File: src/rtl/hdlc_rx_pkg.sv
// Shared types and constants for the HDLC receive framing controller.
package hdlc_rx_pkg;

  typedef enum logic [1:0] {
    ST_HUNT = 2'd0,
    ST_OPEN = 2'd1,
    ST_DATA = 2'd2,
    ST_DONE = 2'd3
  } state_e;

  typedef enum logic [2:0] {
    CLS_IDLE  = 3'd0,
    CLS_PUSH  = 3'd1,
    CLS_DROP  = 3'd2,
    CLS_PEND  = 3'd3,
    CLS_FLAG  = 3'd4,
    CLS_ABORT = 3'd5
  } bit_class_e;

  localparam logic [7:0] FLAG       = 8'h7E;
  localparam int         STUFF_ONES = 5;
  localparam int         DELAY_BITS = 6;

  function automatic int count_ones(input logic [7:0] pat);
    int n;
    n = 0;
    for (int i = 0; i < 8; i++) n += int'(pat[i]);
    return n;
  endfunction

endpackage

File: src/rtl/hdlc_destuff.sv
// Run-of-ones counter that classifies each raw bit as data, stuffing, flag or abort.
module hdlc_destuff
  import hdlc_rx_pkg::*;
(
  input  logic       clk,
  input  logic       rst,
  input  logic       bit_in,
  input  logic       bit_vld,
  input  logic       clr,
  output bit_class_e o_class,
  output logic       o_bit
);

  localparam logic [2:0] OC_STUFF = 3'(STUFF_ONES);
  localparam logic [2:0] OC_PEND  = 3'(count_ones(FLAG));
  localparam logic [2:0] OC_ABORT = 3'd7;

  logic [2:0] r_oc;
  logic [2:0] w_oc_nxt;

  // Class is decoded from the registered run count so the top can act in the same cycle.
  always_comb begin
    // NOTE: every output gets a default first, so no path can infer a latch.
    o_class  = CLS_IDLE;
    o_bit    = bit_in;
    w_oc_nxt = r_oc;
    if (bit_vld) begin
      if (bit_in) begin
        if (r_oc < OC_STUFF) begin
          o_class  = CLS_PUSH;
          w_oc_nxt = r_oc + 3'd1;
        end else if (r_oc == OC_STUFF) begin
          o_class  = CLS_PEND;
          w_oc_nxt = OC_PEND;
        end else begin
          o_class  = CLS_ABORT;
          w_oc_nxt = OC_ABORT;
        end
      end else begin
        w_oc_nxt = '0;
        if (r_oc < OC_STUFF)       o_class = CLS_PUSH;
        else if (r_oc == OC_STUFF) o_class = CLS_DROP;
        else if (r_oc == OC_PEND)  o_class = CLS_FLAG;
      end
    end
  end

  always_ff @(posedge clk) begin
    // NOTE: non-blocking so every flop samples pre-edge values regardless of block order.
    if (rst || clr) r_oc <= '0;
    else            r_oc <= w_oc_nxt;
  end

endmodule

File: src/rtl/hdlc_rx_ctrl.sv
// HDLC receive framing: flag hunt, destuffed LSB-first byte assembly, frame report with host ack.
module hdlc_rx_ctrl
  import hdlc_rx_pkg::*;
#(
  parameter int MAX_BYTES = 255,
  parameter int LEN_W     = 8
) (
  input  logic             clk,
  input  logic             rst,
  input  logic             bit_in,
  input  logic             bit_vld,
  input  logic             ack,
  output logic [7:0]       byte_out,
  output logic             byte_vld,
  output logic             frame_done,
  output logic             frame_ok,
  output logic [LEN_W-1:0] frame_len,
  output logic             synced
);

  localparam logic [2:0]       DL_FULL = 3'(DELAY_BITS);
  localparam logic [LEN_W-1:0] LEN_MAX = LEN_W'(MAX_BYTES);

  state_e                r_state,    w_state;
  logic [DELAY_BITS-1:0] r_dl,       w_dl;
  logic [2:0]            r_dl_cnt,   w_dl_cnt;
  logic [7:0]            r_asm,      w_asm;
  logic [2:0]            r_asm_cnt,  w_asm_cnt;
  logic [LEN_W-1:0]      r_cnt,      w_cnt;
  logic [7:0]            r_byte_out, w_byte_out;
  logic                  r_byte_vld, w_byte_vld;
  logic                  r_done,     w_done;
  logic                  r_ok,       w_ok;
  logic [LEN_W-1:0]      r_len,      w_len;
  logic                  r_synced;

  logic       w_ack;
  logic       w_bit_vld;
  logic       w_bit;
  bit_class_e w_class;
  logic [7:0] w_asm_shift;

  // A pending report freezes the bit stream, including the ones counter.
  assign w_ack       = ack && (r_state == ST_DONE);
  assign w_bit_vld   = bit_vld && (r_state != ST_DONE);
  assign w_asm_shift = {r_dl[0], r_asm[7:1]};

  hdlc_destuff u_destuff (
    .clk     (clk),
    .rst     (rst),
    .bit_in  (bit_in),
    .bit_vld (w_bit_vld),
    .clr     (w_ack),
    .o_class (w_class),
    .o_bit   (w_bit)
  );

  always_comb begin
    w_state    = r_state;
    w_dl       = r_dl;
    w_dl_cnt   = r_dl_cnt;
    w_asm      = r_asm;
    w_asm_cnt  = r_asm_cnt;
    w_cnt      = r_cnt;
    w_byte_out = r_byte_out;
    w_byte_vld = 1'b0;
    w_done     = r_done;
    w_ok       = r_ok;
    w_len      = r_len;

    case (r_state)
      ST_HUNT: begin
        if (w_class == CLS_FLAG) begin
          w_state   = ST_OPEN;
          w_dl      = '0;
          w_dl_cnt  = '0;
          w_asm     = '0;
          w_asm_cnt = '0;
          w_cnt     = '0;
        end
      end

      ST_OPEN, ST_DATA: begin
        case (w_class)
          CLS_PUSH: begin
            w_state = ST_DATA;
            w_dl    = {w_bit, r_dl[DELAY_BITS-1:1]};
            if (r_dl_cnt != DL_FULL) begin
              w_dl_cnt = r_dl_cnt + 3'd1;
            end else begin
              // The delay line holds back the 0+five 1s that a closing flag pushes.
              w_asm     = w_asm_shift;
              w_asm_cnt = r_asm_cnt + 3'd1;
              if (r_asm_cnt == 3'd7) begin
                if (r_cnt == LEN_MAX) begin
                  w_state = ST_DONE;
                  w_done  = 1'b1;
                  w_ok    = 1'b0;
                  w_len   = r_cnt;
                end else begin
                  w_byte_out = w_asm_shift;
                  w_byte_vld = 1'b1;
                  w_cnt      = r_cnt + LEN_W'(1);
                end
              end
            end
          end

          CLS_FLAG: begin
            w_dl      = '0;
            w_dl_cnt  = '0;
            w_asm     = '0;
            w_asm_cnt = '0;
            if (r_state == ST_OPEN || (r_cnt == '0 && r_asm_cnt == '0)) begin
              w_state = ST_OPEN;
            end else begin
              w_state = ST_DONE;
              w_done  = 1'b1;
              w_ok    = (r_dl_cnt == DL_FULL) && (r_asm_cnt == '0);
              w_len   = r_cnt;
            end
          end

          CLS_ABORT: begin
            if (r_state == ST_OPEN) begin
              w_state = ST_HUNT;
            end else begin
              w_state = ST_DONE;
              w_done  = 1'b1;
              w_ok    = 1'b0;
              w_len   = r_cnt;
            end
          end

          default: ;
        endcase
      end

      ST_DONE: begin
        if (w_ack) begin
          w_state = ST_HUNT;
          w_done  = 1'b0;
          w_ok    = 1'b0;
          w_len   = '0;
        end
      end

      default: w_state = ST_HUNT;
    endcase
  end

  always_ff @(posedge clk) begin
    if (rst) begin
      r_state    <= ST_HUNT;
      r_dl       <= '0;
      r_dl_cnt   <= '0;
      r_asm      <= '0;
      r_asm_cnt  <= '0;
      r_cnt      <= '0;
      r_byte_out <= '0;
      r_byte_vld <= 1'b0;
      r_done     <= 1'b0;
      r_ok       <= 1'b0;
      r_len      <= '0;
      r_synced   <= 1'b0;
    end else begin
      r_state    <= w_state;
      r_dl       <= w_dl;
      r_dl_cnt   <= w_dl_cnt;
      r_asm      <= w_asm;
      r_asm_cnt  <= w_asm_cnt;
      r_cnt      <= w_cnt;
      r_byte_out <= w_byte_out;
      r_byte_vld <= w_byte_vld;
      r_done     <= w_done;
      r_ok       <= w_ok;
      r_len      <= w_len;
      r_synced   <= (w_state == ST_OPEN) || (w_state == ST_DATA);
    end
  end

  assign byte_out   = r_byte_out;
  assign byte_vld   = r_byte_vld;
  assign frame_done = r_done;
  assign frame_ok   = r_ok;
  assign frame_len  = r_len;
  assign synced     = r_synced;

endmodule

File: config.mk
export PLATFORM = ihp-sg13g2
export DESIGN_NAME = hdlc_rx_ctrl
export DESIGN_NICKNAME = d
export VERILOG_FILES = /design/src/rtl/hdlc_rx_pkg.sv /design/src/rtl/hdlc_destuff.sv /design/src/rtl/hdlc_rx_ctrl.sv
export SDC_FILE = /design/constraint.sdc
export NUM_CORES = 1
export LEC_CHECK = 0
export BUFFER_PORTS_ARGS = -buffer_cell sg13g2_buf_4
export CAP_MARGIN = 20
export CORE_MARGIN = 17
export CORE_UTILIZATION = 35
export CTS_BUF_LIST = sg13g2_buf_4 sg13g2_buf_8
export CTS_CLUSTER_DIAMETER = 150
export DETAILED_ROUTE_END_ITERATION = 8
export GPL_ROUTABILITY_DRIVEN = 0
export GPL_TIMING_DRIVEN = 0
export SYNTH_ARGS = -nofsm -noshare
export SYNTH_HDL_FRONTEND = slang
export SYNTH_SLANG_ARGS = --single-unit
export TNS_END_PERCENT = 100
File: constraint.sdc
create_clock -name clk -period 3.2 [get_ports clk]
set_input_delay 0.48 -clock clk [delete_from_list [all_inputs] [get_ports clk]]
set_output_delay 0.48 -clock clk [all_outputs]
set_load 0.005 [all_outputs]
# --- Word-level counts from Yosys, hierarchy flattened ---
# Index checks and enable logic that the tools add are counted.
classes:
  muxes: 62
  magnitude_cmp: 1
  bitwise: 5
  n_eq_ne: 29
  addsub: 4
  n_reduce_logical: 20
ops:
  columns: ["operator", "count"]
  rows:
  - ["two-way mux 8 bit", 12]
  - ["case mux 8 bit (2 select lines)", 4]
  - ["two-way mux 3 bit", 12]
  - ["inequality test 3 bit, second input constant", 8]
  - ["case mux 3 bit (2 select lines)", 4]
  - ["case mux 6 bit (2 select lines)", 2]
  - ["case mux 8 bit (3 select lines)", 1]
  - ["== test 3 bit, second input constant", 6]
  - ["two-way mux 1 bit", 16]
  - ["inequality test 2 bit, second input constant", 6]
  - ["case mux 2 bit (3 select lines)", 2]
  - ["adder 3 x 1 -> 3 bit, second input constant", 3]
  - ["adder 8 x 1 -> 8 bit, second input constant", 1]
  - ["== test 8 bit, second input constant", 1]
  - ["logical NOT 8 bit", 1]
  - ["two-way mux 2 bit", 4]
  - ["AND reduction 4 bit", 2]
  - ["AND reduction 8 bit", 1]
  - ["== test 2 bit, second input constant", 3]
  - ["two-way mux 6 bit", 1]
  - ["case mux 1 bit (3 select lines)", 2]
  - ["AND reduction 6 bit", 1]
  - ["inverter 1 bit", 5]
  - ["AND reduction 5 bit", 1]
  - ["other kinds (14)", 22]
totals:
  reg_bits: 53
  input_bits: 5
  wordCells: 134
  output_inout_bits: 20

# --- Depth between registers and ports, before layout ---
# Gate-level depths: netlist (run 1).
logic_depth:
  ltp_word: 11
  ltp_mapped: 9
  mapped_depth_nobuf: 6

# --- Hierarchy ---
# A second synthesis (run 1) with hierarchy kept.
hier_totals:
  cells_unflattened: 290
  area_unflattened_um2: 4782.8
by_module_without_submodules:
  columns: ["mod", "area_per_inst_um2", "cells_per_inst", "seq_area_each_um2", "n_inst"]
  rows:
  - ["hdlc_rx_ctrl", 4452.5, 265, 2400.5, 1]
  - ["hdlc_destuff", 330.2, 25, 147.0, 1]

# --- Worst setup path before layout (run 1) ---
# Ideal clock, no wire load.
synth_path:
  path_type: "input port to flip-flop"
  from: "in bit_in"
  to: "reg r_len[6], in the netlist frame_len[6]"
  setup_time_ps: 122
  path_buffers: 2
  t_required_ps: 3078
  t_arrival_ps: 1394
  stages: 8
  setup_slack_ps: 1684
  cell_sequence: "nand2b_1 -> or4_1 -> buf_2 -> nor3_1 -> or2_1 -> and3_1 -> buf_2 -> mux2_1"
synth_between:
  elab_chain_len: 5
  elab_cells_between_ends: 14
  cone_classes: "eq/ne: 9; mux: 4; reduce/logical: 1"
synth_lines:
  columns: ["item", "line_no", "text"]
  rows:
  - ["from (decl)", "hdlc_rx_ctrl.sv:10", "input logic bit_in,"]
  - ["two-way mux 3 bit (*)", "hdlc_destuff.sv:28", "if (bit_in) begin"]
  - ["two-way mux 3 bit (*)", "hdlc_destuff.sv:27", "if (bit_vld) begin"]
  - ["== test 3 bit / == test 3 x 1 -> 1 bit (equally long branches)", "hdlc_rx_ctrl.sv:84", "case (w_class)"]
  - ["inequality test 4 x 3 -> 1 bit (no source line) (tied with other cells)", null, null]
  - ["AND reduction 8 bit (no source line) / case mux 8 bit (2 select lines) (equally long branches)", null, null]
  - ["to (signal assigned)", "hdlc_rx_ctrl.sv:177", "r_len <= w_len;"]
  - ["to (decl)", "hdlc_rx_ctrl.sv:34", "logic [LEN_W-1:0] r_len, w_len;"]
# Mark *: on every way between the ends. The rest lies on a longest branch, timed or not.
# A chain may end at the register's enable or synchronous reset.

# --- Worst setup path in the final report (run 1) ---
layout_path:
  from: "reg u_destuff.r_oc[0]"
  to: "reg r_byte_out[6], in the netlist byte_out[6]"
layout_between:
  elab_chain_len: 8
  elab_cells_between_ends: 12
  cone_classes: "order compare: 1; eq/ne: 3; mux: 7; reduce/logical: 1"
layout_lines:
  columns: ["item", "line_no", "text"]
  rows:
  - ["from (decl)", "hdlc_destuff.sv:18", "logic [2:0] r_oc;"]
  - ["from (signal assigned)", "hdlc_destuff.sv:51", "else r_oc <= w_oc_nxt;"]
  - ["== test 3 bit", "hdlc_destuff.sv:43", "else if (r_oc == OC_PEND) o_class = CLS_FLAG;"]
  - ["two-way mux 3 bit", "hdlc_destuff.sv:43", null]
  - ["two-way mux 3 bit", "hdlc_destuff.sv:42", "else if (r_oc == OC_STUFF) o_class = CLS_DROP;"]
  - ["two-way mux 3 bit", "hdlc_destuff.sv:41", "if (r_oc < OC_STUFF) o_class = CLS_PUSH;"]
  - ["two-way mux 3 bit (*)", "hdlc_destuff.sv:28", null]
  - ["two-way mux 3 bit (*)", "hdlc_destuff.sv:27", null]
  - ["== test 3 x 1 -> 1 bit (*)", "hdlc_rx_ctrl.sv:84", null]
  - ["AND reduction 5 bit (no source line) (*)", null, null]
  - ["to (signal assigned)", "hdlc_rx_ctrl.sv:173", "r_byte_out <= w_byte_out;"]
  - ["to (decl)", "hdlc_rx_ctrl.sv:30", "logic [7:0] r_byte_out, w_byte_out;"]
# Marked as above.

==> results of run 1 <==
==> critical path: cells and delay by family (launching register included) <==
kind	cells	cell delay, ns
simple gates	3	0.46
buf+inv	6	0.64
compound gates	2	0.38
flops	1	0.19
==> worst paths after layout <==
kind	start	to	slack, ns
worst min-delay path	r_asm[1]	byte_out[0]	0.30
worst min register to register	r_asm[1]	byte_out[0]	0.30
worst max register to register	u_destuff.r_oc[0]	byte_out[6]	1.41
worst max-delay path	u_destuff.r_oc[0]	byte_out[6]	1.41
==> power by group <==
group          switching (mW)  internal [mW]  total (mW)
Sequential            0.00278          0.881       0.883
Clock                   0.152          0.108       0.260
Combinational          0.0442         0.0238      0.0681
==> metal layers <==
| metal | vias to the layer above | global-route usage | wire (um) |
|---|---|---|---|
| Metal3 | 33 | 0.08562 | 4039 |
| Metal5 | - | 0 | 0 |
| Metal4 | 0 | 0 | 175 |
| Metal2 | 1091 | 0.1417 | 4861 |
| Metal1 | 1313 | - | - |
==> stage by stage <==
stage / power (mW) / std cells
after detailed placement: 0.9643 / 418
after global routing: 1.253 / 431
after CTS: 1.219 / 431
after floorplan: 0.9415 / 378
after global placement: 0.9591 / 402
final: 1.211 / 431
==> Yosys cell counts (all sizes together) <==
cell type | number | share of area
a221oi | 1 | 0.0028
and3 | 12 | 0.030
mux2 | 9 | 0.032
a22oi | 3 | 0.0063
nand3 | 20 | 0.035
nand4 | 6 | 0.013
or2 | 3 | 0.0053
nor2b | 8 | 0.014
nor3 | 7 | 0.014
xor2 | 3 | 0.0085
a21oi | 44 | 0.079
o21ai | 20 | 0.035
buf | 19 | 0.041
nor4 | 3 | 0.0063
or4 | 1 | 0.0028
and4 | 2 | 0.0056
inv | 14 | 0.015
tiehi | 1 | 0.0014
nand2b | 6 | 0.011
dfrbpq | 52 | 0.49
xnor2 | 1 | 0.0028
nor2 | 19 | 0.027
or3 | 2 | 0.0049
nand2 | 47 | 0.066
nand3b | 7 | 0.017
a21o | 1 | 0.0025
and2 | 16 | 0.028
==> logic make-up after synthesis <==
group                     Yosys count
and+or+nand+nor                   159
AOI/OAI and AO/OA                  69
DFF                                52
buffers and inverters              33
muxes                               9
xor gates and xnor gates            4
other                               1
==> cells in the final DEF, fill, tap and decap left out, types with 7 or more instances in the layout <==
master / netlist / routed
sg13g2_a21oi_1: 43 / 43
sg13g2_buf_1: 10 / 26
sg13g2_o21ai_1: 20 / 20
sg13g2_tiehi: 1 / 52
sg13g2_nand3b_1: 7 / 7
sg13g2_nor2b_1: 8 / 8
sg13g2_nor2_1: 19 / 19
sg13g2_buf_4: 0 / 33
sg13g2_nand2_1: 47 / 47
sg13g2_inv_1: 14 / 18
sg13g2_and3_1: 12 / 12
sg13g2_and2_1: 16 / 16
sg13g2_nand3_1: 20 / 20
sg13g2_dfrbpq_1: 52 / 52
sg13g2_mux2_1: 9 / 9
==> state kept, by name (all words and copies together), names as in the netlist <==
register / count
r_cnt: 8
r_asm_cnt: 3
r_dl_cnt: 3
synced: 1
byte_vld: 1
r_dl: 6
r_asm: 7
frame_done: 1
frame_ok: 1
r_state: 2
byte_out: 8
frame_len: 8
u_destuff.r_oc: 3
==> layout make-up <==
class | count | area (sq um)
Buffer | 19 | 212.3
Clock buffer | 9 | 130.6
Clock inverter | 4 | 21.77
Fill cell | 880 | 8038
Inverter | 14 | 76.20
Multi-Input combinational cell | 241 | 2306
Sequential cell | 52 | 2547
Tie cell | 52 | 377.4
Timing Repair Buffer | 40 | 464.5
==> flow_summary.yaml, run 1 <==
synthesis:
  synth.yosys.warnings: 1
  netlist_area_sq_um: 5149
  synth.avg_cell_area_sq_um: 15.75
  synth.mux.area_fraction: 0.03171
  yosys.cell_types.count: 31
  synth_comb_area_leader: "simple AND/OR/NAND/NOR gates"
  fraction_of_the_mapped_netlist_area_in_compound_gates: 0.1254
  yosys_register_bits: 52
  synth_sequential_area_ratio: 0.4947
  synthesis.instances: 327
  basic_gate_share_of_the_synthesized_area_counting_and_or_nand_and_nor_cells: 0.2794
  synth-xor-area-share: 0.01128
worst_hold_path:
  min_path_cells: 2
  hold_class: "flip-flop to flip-flop"
pwr:
  irDropWorstVdd_uv: 2316
  power_density_nw_per_um2: 197.4
  power_leakage_nw: 525.8
grt:
  grt-ovfl-total: 0
  grt_util_all_layers: 0.05528
  pin_count_of_the_biggest_net_entering_global_routing: 9
  antenna_found_initial: 0
  global_route_wire_length_before_repair_mm: 15.37
  grt_pass1_vias: 2467
route:
  viasPerCell: 5.654
  drtIter0Drc: 162
  number_of_design_rule_violations_left_after_detail_routing: 0
  totalWireLength_mm: 9.075
  detail_route.wl_per_cell_um: 21.06
  detailedRoute.firstPassIterationCount: 4
  route.antenna.remaining_nets: 0
  detailed_route_via_count: 2437
clocking:
  clock_sink_count: 52
  cts.clk_slew.worst_paths_ns: 0.05
  tritoncts: "done"
  root_buffer: "sg13g2_buf_4"
  number_of_buffers_added_by_the_clock_tree_synthesis_step: 9
  post_cts_setup_buffers: 0
  hold_buffers: 0
  cts_max_path_buffers: 2
  ctsHtreeMaxLevel: 3
  post_cts_resized: 0
  worstSkewPairLatency_ns: 0.24
die:
  design.portCount: 25
  die_footprint_sq_um: 24120
  start_util: 0.3633
  n_tap_cell: 0
  core_sq_um: 14170
  die_width_um: 155.3
  die_height_um: 155.3
  placementRows: 31
timing:
  max_fanout_violation_count: 0
  final_max_slew_viol_count: 0
  hold_ws_ns: 0.2976
  slew_headroom: 0.8740
  rsz0062_at_grt: "no"
  timing.final.crit_period_ns: 1.793
  timing.clock.skew_ns: 0.003721
  max_fclk_mhz: 557.9
  timing.final.ws_setup_ns: 1.407
  worst-slew-pin-transition_ns: 0.3159
  report.final.hold_viol_count: 0
  finalSetupViolCount: 0
  accumulated_negative_setup_slack_ns: 0
  period_share: 0.5602
placed_design:
  cell_area_placed_sq_um: 5984
  port_buffers: 24
  dp.final_hpwl_mm: 6.949
  pre_cts_ws_ns: 1.310
status:
  status: "finished clean"
cells_and_area:
  layout-area-overhead-vs-synth_pct: 19.17
  final_core_utilization: 0.4329
  fin_area_sq_um: 6136
  post_route_cells_drive_above_1_share: 0.1021
  number_of_antenna_cells_inserted: 0
  final_nets: 434
worst_setup_path:
  crit_required_ns: 3.31
  worstSetupStartpointType: "flip-flop"
  worst-endpoint-arrival_ns: 1.90
  worstRegToRegCells: 11
  crit_path_slowest_cell: "sg13g2_o21ai_1"
  crit_path_cell_trace: "buf_8, buf_1, o21ai_1, and3_1, buf_8, and3_1, buf_8, buf_2, buf_1, nand2_1, a21oi_1"
  critical_path.max_stage_delay_ns: 0.30
  critPathMaxFanout: 8
  kind_of_capture_point_of_the_worst_setup_path: "flip-flop"
  critPathMostFrequentCell: "sg13g2_buf_8"
  critical_path_class: "flip-flop to flip-flop"
job:
  drv.max_cap_violation_count: 0
Power figures use the tool's default switching activity.
==> inputs of run 2 (changes only) <==
clock period = 1.6 ns   (was 3.2 ns; I/O delays follow)
==> run 2 against run 1 <==
- maximum frequency rose by 20%
- core utilization increased by 0.59 points
- clock power grew 100%
- worst setup slack lost 1.3 ns
- final area rose by 1.4%
- total power up 100%
- sequential cell count is the same
- worst hold slack got worse by 0.080 ns
- non-clock buffer count rose by 2
- global-route usage barely moved
==> flow_summary.yaml, run 2 (synthesis results as in run 1) <==
placed_design:
  dp.final_hpwl_mm: 6.949
  port_buffers: 24
  dpl.cell_count: 418
worst_hold_path:
  holdCritStartpoint: "bit_in"
  min_path_cells: 3
  hold_class: "input pin to flip-flop"
  timing.hold.worst_endpoint: "u_destuff.r_oc[1]"
worst_setup_path:
  worst-endpoint-arrival_ns: 1.62
  critical_path_class: "flip-flop to flip-flop"
  worstSetupStartpointType: "flip-flop"
  kind_of_capture_point_of_the_worst_setup_path: "flip-flop"
  crit_required_ns: 1.72
  critPathMostFrequentCell: "sg13g2_buf_2"
  logic_depth_of_the_worst_setup_path_including_buffers: 10
  regToRegEndpoint: "frame_len[0]"
  r2r-start: "r_state[0]"
  critical_path_buf_inv_count: 4
  largest_delay_share_family_worst_path: "simple AND/OR/NAND/NOR gates"
  worstRegToRegCells: 10
  critPathMaxFanout: 8
  critical_path.max_stage_delay_ns: 0.24
  crit_path_slowest_cell: "sg13g2_dfrbpq_1"
  crit_path_cell_trace: "buf_1, buf_2, nor2b_1, nor2_2, a21oi_1, nand3b_1, and3_1, buf_2, buf_8, mux2_1"
  worst-r2r-setup-slack_ns: 0.11
timing:
  slew_headroom: 0.9136
  worst-slew-pin-transition_ns: 0.2167
  max_fclk_mhz: 669.0
  accumulated_negative_setup_slack_ns: 0
  report.final.hold_viol_count: 0
  period_share: 0.9342
  max_fanout_violation_count: 0
  final_max_slew_viol_count: 0
  finalSetupViolCount: 0
  rsz0062_at_grt: "no"
  timing.final.crit_period_ns: 1.495
  timing.clock.skew_ns: 0.003971
route:
  viasPerCell: 5.658
  detailedRoute.firstPassIterationCount: 4
  detailed_route_via_count: 2450
  route.antenna.remaining_nets: 0
  number_of_design_rule_violations_left_after_detail_routing: 0
  totalWireLength_mm: 9.163
  detail_route.wl_per_cell_um: 21.16
  drtIter0Drc: 165
die:
  design.portCount: 25
  die_footprint_sq_um: 24120
  n_tap_cell: 0
  die_width_um: 155.3
  die_height_um: 155.3
  placementRows: 31
  start_util: 0.3633
  core_sq_um: 14170
clocking:
  hold_buffers: 0
  number_of_buffers_added_by_the_clock_tree_synthesis_step: 9
  ctsHtreeMaxLevel: 3
  root_buffer: "sg13g2_buf_4"
  worstSkewPairLatency_ns: 0.24
  clock_sink_count: 52
  cts_max_path_buffers: 2
  tritoncts: "done"
  cts.clk_slew.worst_paths_ns: 0.05
grt:
  grt_util_all_layers: 0.05556
  grt-ovfl-total: 0
  grt_util_metal4: 0
  pin_count_of_the_biggest_net_entering_global_routing: 9
  antenna_found_initial: 0
  grt_use_metal3: 0.08635
  grt_pass1_vias: 2478
  global_route.usage.metal2: 0.1421
  global_route_wire_length_before_repair_mm: 15.47
  grt_busiest_layer: "Metal2"
cells_and_area:
  stdcell_count: 433
  layout.cells.most_common_list: "sg13g2_tiehi (52), sg13g2_dfrbpq_1 (51), sg13g2_nand2_1 (46), sg13g2_a21oi_1 (43), sg13g2_buf_4 (37)"
  final_nets: 436
  number_of_antenna_cells_inserted: 0
  layout_commonest_cell: "sg13g2_tiehi"
  num-fill-cells: 880
  post_route_cells_drive_above_1_share: 0.1363
  layout-area-overhead-vs-synth_pct: 20.79
pwr:
  net-switching-power_mw: 0.3996
  power_leakage_nw: 522.9
  p_sw_frac: 0.1646
  power_density_nw_per_um2: 390.3
  seq_power_share: 0.728
  power_frac_comb: 0.058
  cellInternalPower_mw: 2.028
  share_clk_of_total_power: 0.214
  irDropWorstVdd_uv: 4715
status:
  status: "finished clean"
job:
  drv.max_cap_violation_count: 0
-- run 2: timing repair --
action / CTS / global route
pin swaps: 1 / 5
endpoints found under the hold margin: 0 / 0
resized for setup: 10 / 10
setup buffers: 3 / 1
endpoints found under the setup margin: 36 / 36
-- run 2: layer usage --
metal / vias up / wire length (um)
Metal4: 2 / 86
Metal2: 1103 / 5036
Metal3: 28 / 4031
Metal5: - / 8
Metal1: 1317 / -
-- run 2: layout make-up --
type,count,area [sq um],area share
multi-input combinational,241,2321,0.3731
clock inverter,4,21.77,0.003501
clock buffer,9,130.6,0.02100
sequential,52,2549,0.4099
timing repair buffer,44,540.7,0.08693
buffer,17,203.2,0.03267
inverter,14,76.20,0.01225
tie,52,377.4,0.06068
-- run 2: worst max path at each step --
stage,start,slack (ns),end
6_report,r_state[0],0.11,frame_len[0]
5_1_grt,r_state[0],0.003,r_asm_cnt[1]
3_3_place_gp,r_state[1],0.02,r_dl[4]
3_5_place_dp,u_destuff.r_oc[0],-0.17,byte_out[6]
2_1_floorplan,r_state[1],0.22,frame_len[6]
4_1_cts,r_state[1],0.0008,frame_len[0]
-- run 2: through the flow --
step	setup slack (ns)	cell area (sq um)	power (mW)	hold WS, ns	utilization
finish	0.1053	6220	2.428	0.2176	0.4388
global route	0.003106	6220	2.511	0.1998	0.4388
CTS	0.0007743	6178	2.441	0.2039	0.4359
detailed placement	-0.1723	5984	1.929	0.2882	0.4222
global placement	0.01596	5868	1.918	0.2837	0.4140
floorplan	0.2157	5519	1.883	0.2732	-
-- run 2: power groups by stage --
stage / Combinational (mW) / Sequential [mW] / Clock [mW]
finish: 0.140 / 1.77 / 0.521
global route: 0.157 / 1.76 / 0.589
CTS: 0.138 / 1.77 / 0.538
detailed placement: 0.135 / 1.79 / 0
global placement: 0.125 / 1.79 / 0
floorplan: 0.0905 / 1.79 / 0
-- run 2: worst register-to-register path, stage delays in order (launching register included) --
cell             delay [ns]
sg13g2_dfrbpq_1        0.24
sg13g2_buf_1           0.11
sg13g2_buf_2           0.12
sg13g2_nor2b_1         0.15
sg13g2_nor2_2          0.12
sg13g2_a21oi_1         0.10
sg13g2_nand3b_1        0.12
sg13g2_and3_1          0.10
sg13g2_buf_2           0.09
sg13g2_buf_8           0.09
sg13g2_mux2_1          0.13
==> inputs of run 3 (changes only) <==
ABC_AREA = 1   (was not set)
CTS_BUF_LIST = sg13g2_buf_4 sg13g2_buf_8 sg13g2_buf_16   (was sg13g2_buf_4 sg13g2_buf_8)
==> run 3 against run 2 <==
- final area grew 2.8%
- via count is 7.6% higher
- synthesized area is 3.2% lower
- routed wire length is 2.5% higher
- core utilization is 2.1 points higher
- worst setup slack worse by 0.031 ns
- largest cell class unchanged
==> flow_summary.yaml, run 3 <==
worst_setup_path:
  critPathMaxFanout: 3
  critical_path_class: "flip-flop to flip-flop"
  worst-endpoint-arrival_ns: 1.63
  worst-r2r-setup-slack_ns: 0.07
  critPathLaunch: "r_state[0]"
  kind_of_capture_point_of_the_worst_setup_path: "flip-flop"
  r2r-start: "r_state[0]"
  worstSetupStartpointType: "flip-flop"
  crit_required_ns: 1.70
die:
  die_footprint_sq_um: 23500
  start_util: 0.3586
  die_height_um: 153.3
  design.portCount: 25
  core_sq_um: 13890
  n_tap_cell: 0
  die_width_um: 153.3
  placementRows: 31
job:
  drv.max_cap_violation_count: 0
clocking:
  number_of_buffers_added_by_the_clock_tree_synthesis_step: 9
  cts.clk_slew.worst_paths_ns: 0.05
  cts_max_path_buffers: 2
  hold_buffers: 0
  tritoncts: "done"
  clock_sink_count: 52
  worstSkewPairLatency_ns: 0.24
  ctsHtreeMaxLevel: 3
  root_buffer: "sg13g2_buf_4"
grt:
  grt_pass1_vias: 2523
  grt-ovfl-total: 0
  pin_count_of_the_biggest_net_entering_global_routing: 9
  global_route_wire_length_before_repair_mm: 14.50
  global_route.usage.metal2: 0.1407
  grt_use_metal3: 0.07696
  grt_util_metal4: 0.001361
  antenna_found_initial: 0
  grt_busiest_layer: "Metal2"
  grt_util_all_layers: 0.05280
synthesis:
  yosys.area.top_type: "sg13g2_dfrbpq_1"
  synth-main-ff-cell: "sg13g2_dfrbpq_1"
  synthesis.instances: 355
  yosys-top-cells-area: "sg13g2_dfrbpq_1 (51%), sg13g2_nor2_1 (9.2%), sg13g2_nand2_1 (7.4%)"
  synth_sequential_area_ratio: 0.5113
  synth_most_common_cell: "sg13g2_nor2_1"
  synth.yosys.warnings: 1
  synth_common_cells: "sg13g2_nor2_1 (63), sg13g2_dfrbpq_1 (52), sg13g2_nand2_1 (51)"
  yosys.cell_types.count: 26
  netlist_area_sq_um: 4982
  synth.avg_cell_area_sq_um: 14.03
  synth_top_area_share: 0.5113
  yosys_register_bits: 52
worst_hold_path:
  holdCritStartpoint: "bit_in"
  hold_class: "input pin to flip-flop"
placed_design:
  cell_area_placed_sq_um: 5788
  port_buffers: 23
  pre_cts_ws_ns: -0.5150
  dp.final_hpwl_mm: 6.690
timing:
  finalSetupViolCount: 0
  timing.clock.skew_ns: 0.005933
  timing.final.ws_setup_ns: 0.07407
  worst-slew-pin-transition_ns: 0.1831
  max_fanout_violation_count: 0
  accumulated_negative_setup_slack_ns: 0
  max_fclk_mhz: 655.3
  period_share: 0.9537
  slew_headroom: 0.9270
  timing.final.crit_period_ns: 1.526
  report.final.hold_viol_count: 0
  final_max_slew_viol_count: 0
cells_and_area:
  post_route_cells_drive_above_1_share: 0.1509
  layout.cells.most_common_list: "sg13g2_nor2_1 (60), sg13g2_tiehi (52), sg13g2_nand2_1 (48), sg13g2_buf_1 (48), sg13g2_dfrbpq_1 (48)"
  layout_commonest_cell: "sg13g2_nor2_1"
  num-fill-cells: 865
  final_nets: 500
  number_of_antenna_cells_inserted: 0
  fin_area_sq_um: 6392
  seqCellArea_sq_um: 2555
  layout-area-overhead-vs-synth_pct: 28.30
  multi_input_gate_area_in_the_final_layout_sq_um: 2117
pwr:
  power_leakage_nw: 491.7
  power_density_nw_per_um2: 362.7
  irDropWorstVdd_uv: 3553
  power_mw: 2.318
status:
  status: "finished clean"
route:
  wl_metal4_um: 519
  drtIter0Drc: 129
  detailroute.wirelength.metal3_mm: 3.657
  viasPerCell: 5.304
  detailedRoute.firstPassIterationCount: 4
  detail_route.wl_per_cell_um: 18.90
  detailed_route_via_count: 2636
  totalWireLength_mm: 9.392
  route.layer.metal2.wl_mm: 5.193
  number_of_design_rule_violations_left_after_detail_routing: 0
  route.antenna.remaining_nets: 0
-- run 3: changes by cell type after synthesis, sizes merged, moves of 10 or more --
cell | before | now
nor2 | 19 | 64
inv | 14 | 47
and2 | 16 | 4
and3 | 12 | 1
nand2 | 47 | 58
buf | 19 | 9
-- run 3: timing repair --
| item | CTS | global route |
|---|---|---|
| setup endpoints to repair | 47 | 40 |
| cloned | 0 | 0 |
| setup buffers | 15 | 26 |
| gates resized for setup | 24 | 14 |
| pin swaps | 9 | 13 |
-- run 3: per-layer routing --
metal	up-vias	share of wire
Metal1	1426	-
Metal2	1128	0.55
Metal3	79	0.39
Metal4	3	0.055
Metal5	-	0.0023
-- run 3: final timing paths --
path	endpoint	depth (start not counted)
setup / recovery	r_cnt[4]	15
hold / removal	r_dl[5]	3
setup reg to reg	r_cnt[4]	15
hold reg to reg	byte_out[4]	2
-- run 3: stage by stage --
step	utilization	hold WS, ns	cells
4_1_cts	0.4417	0.1944	471
5_1_grt	0.4601	0.1878	497
3_3_place_gp	0.4093	0.2792	429
2_1_floorplan	-	0.2675	406
6_report	0.4601	0.2054	497
3_5_place_dp	0.4166	0.2846	443
-- run 3: cells by family (layout without fill, tap and decap cells) --
logic type	Yosys count	count (layout)	share of synthesized area
AOI/OAI and AO/OA	67	67	0.1242
xor gates and xnor gates	3	3	0.008740
buffers and inverters	56	147	0.06956
DFF	52	52	0.5113
other	1	52	0.001457
and+or+nand+nor	176	176	0.2848
-- run 3: layout make-up --
class / count / share of cell area
clock buffers: 9 / 0.02044
flip-flops and latches: 52 / 0.3997
clock inverters: 4 / 0.003406
repair buffers: 78 / 0.1283
tie cells: 52 / 0.05904
inverters: 47 / 0.04343
multi-input cells: 246 / 0.3313
plain buffers: 9 / 0.01448
-- run 3: report_power, final --
part	internal, mW	total [mW]	switching (mW)
combinational	0.0182	0.0642	0.0459
sequential	1.75	1.75	0.00110
clock	0.215	0.501	0.285
total	1.99	2.32	0.332
-- run 3: critical path, stage by stage (launching register included) --
cell             delay [ns]
sg13g2_dfrbpq_2        0.20
sg13g2_nand2_2         0.06
sg13g2_buf_8           0.07
sg13g2_nand2_2         0.06
sg13g2_inv_4           0.04
sg13g2_nand2_2         0.06
sg13g2_nor2_2          0.09
sg13g2_inv_2           0.04
sg13g2_o21ai_1         0.15
sg13g2_buf_2           0.13
sg13g2_and2_2          0.12
sg13g2_nand2_2         0.07
sg13g2_buf_1           0.09
sg13g2_nor2b_1         0.08
sg13g2_nor2_1          0.05
sg13g2_nor3_1          0.09
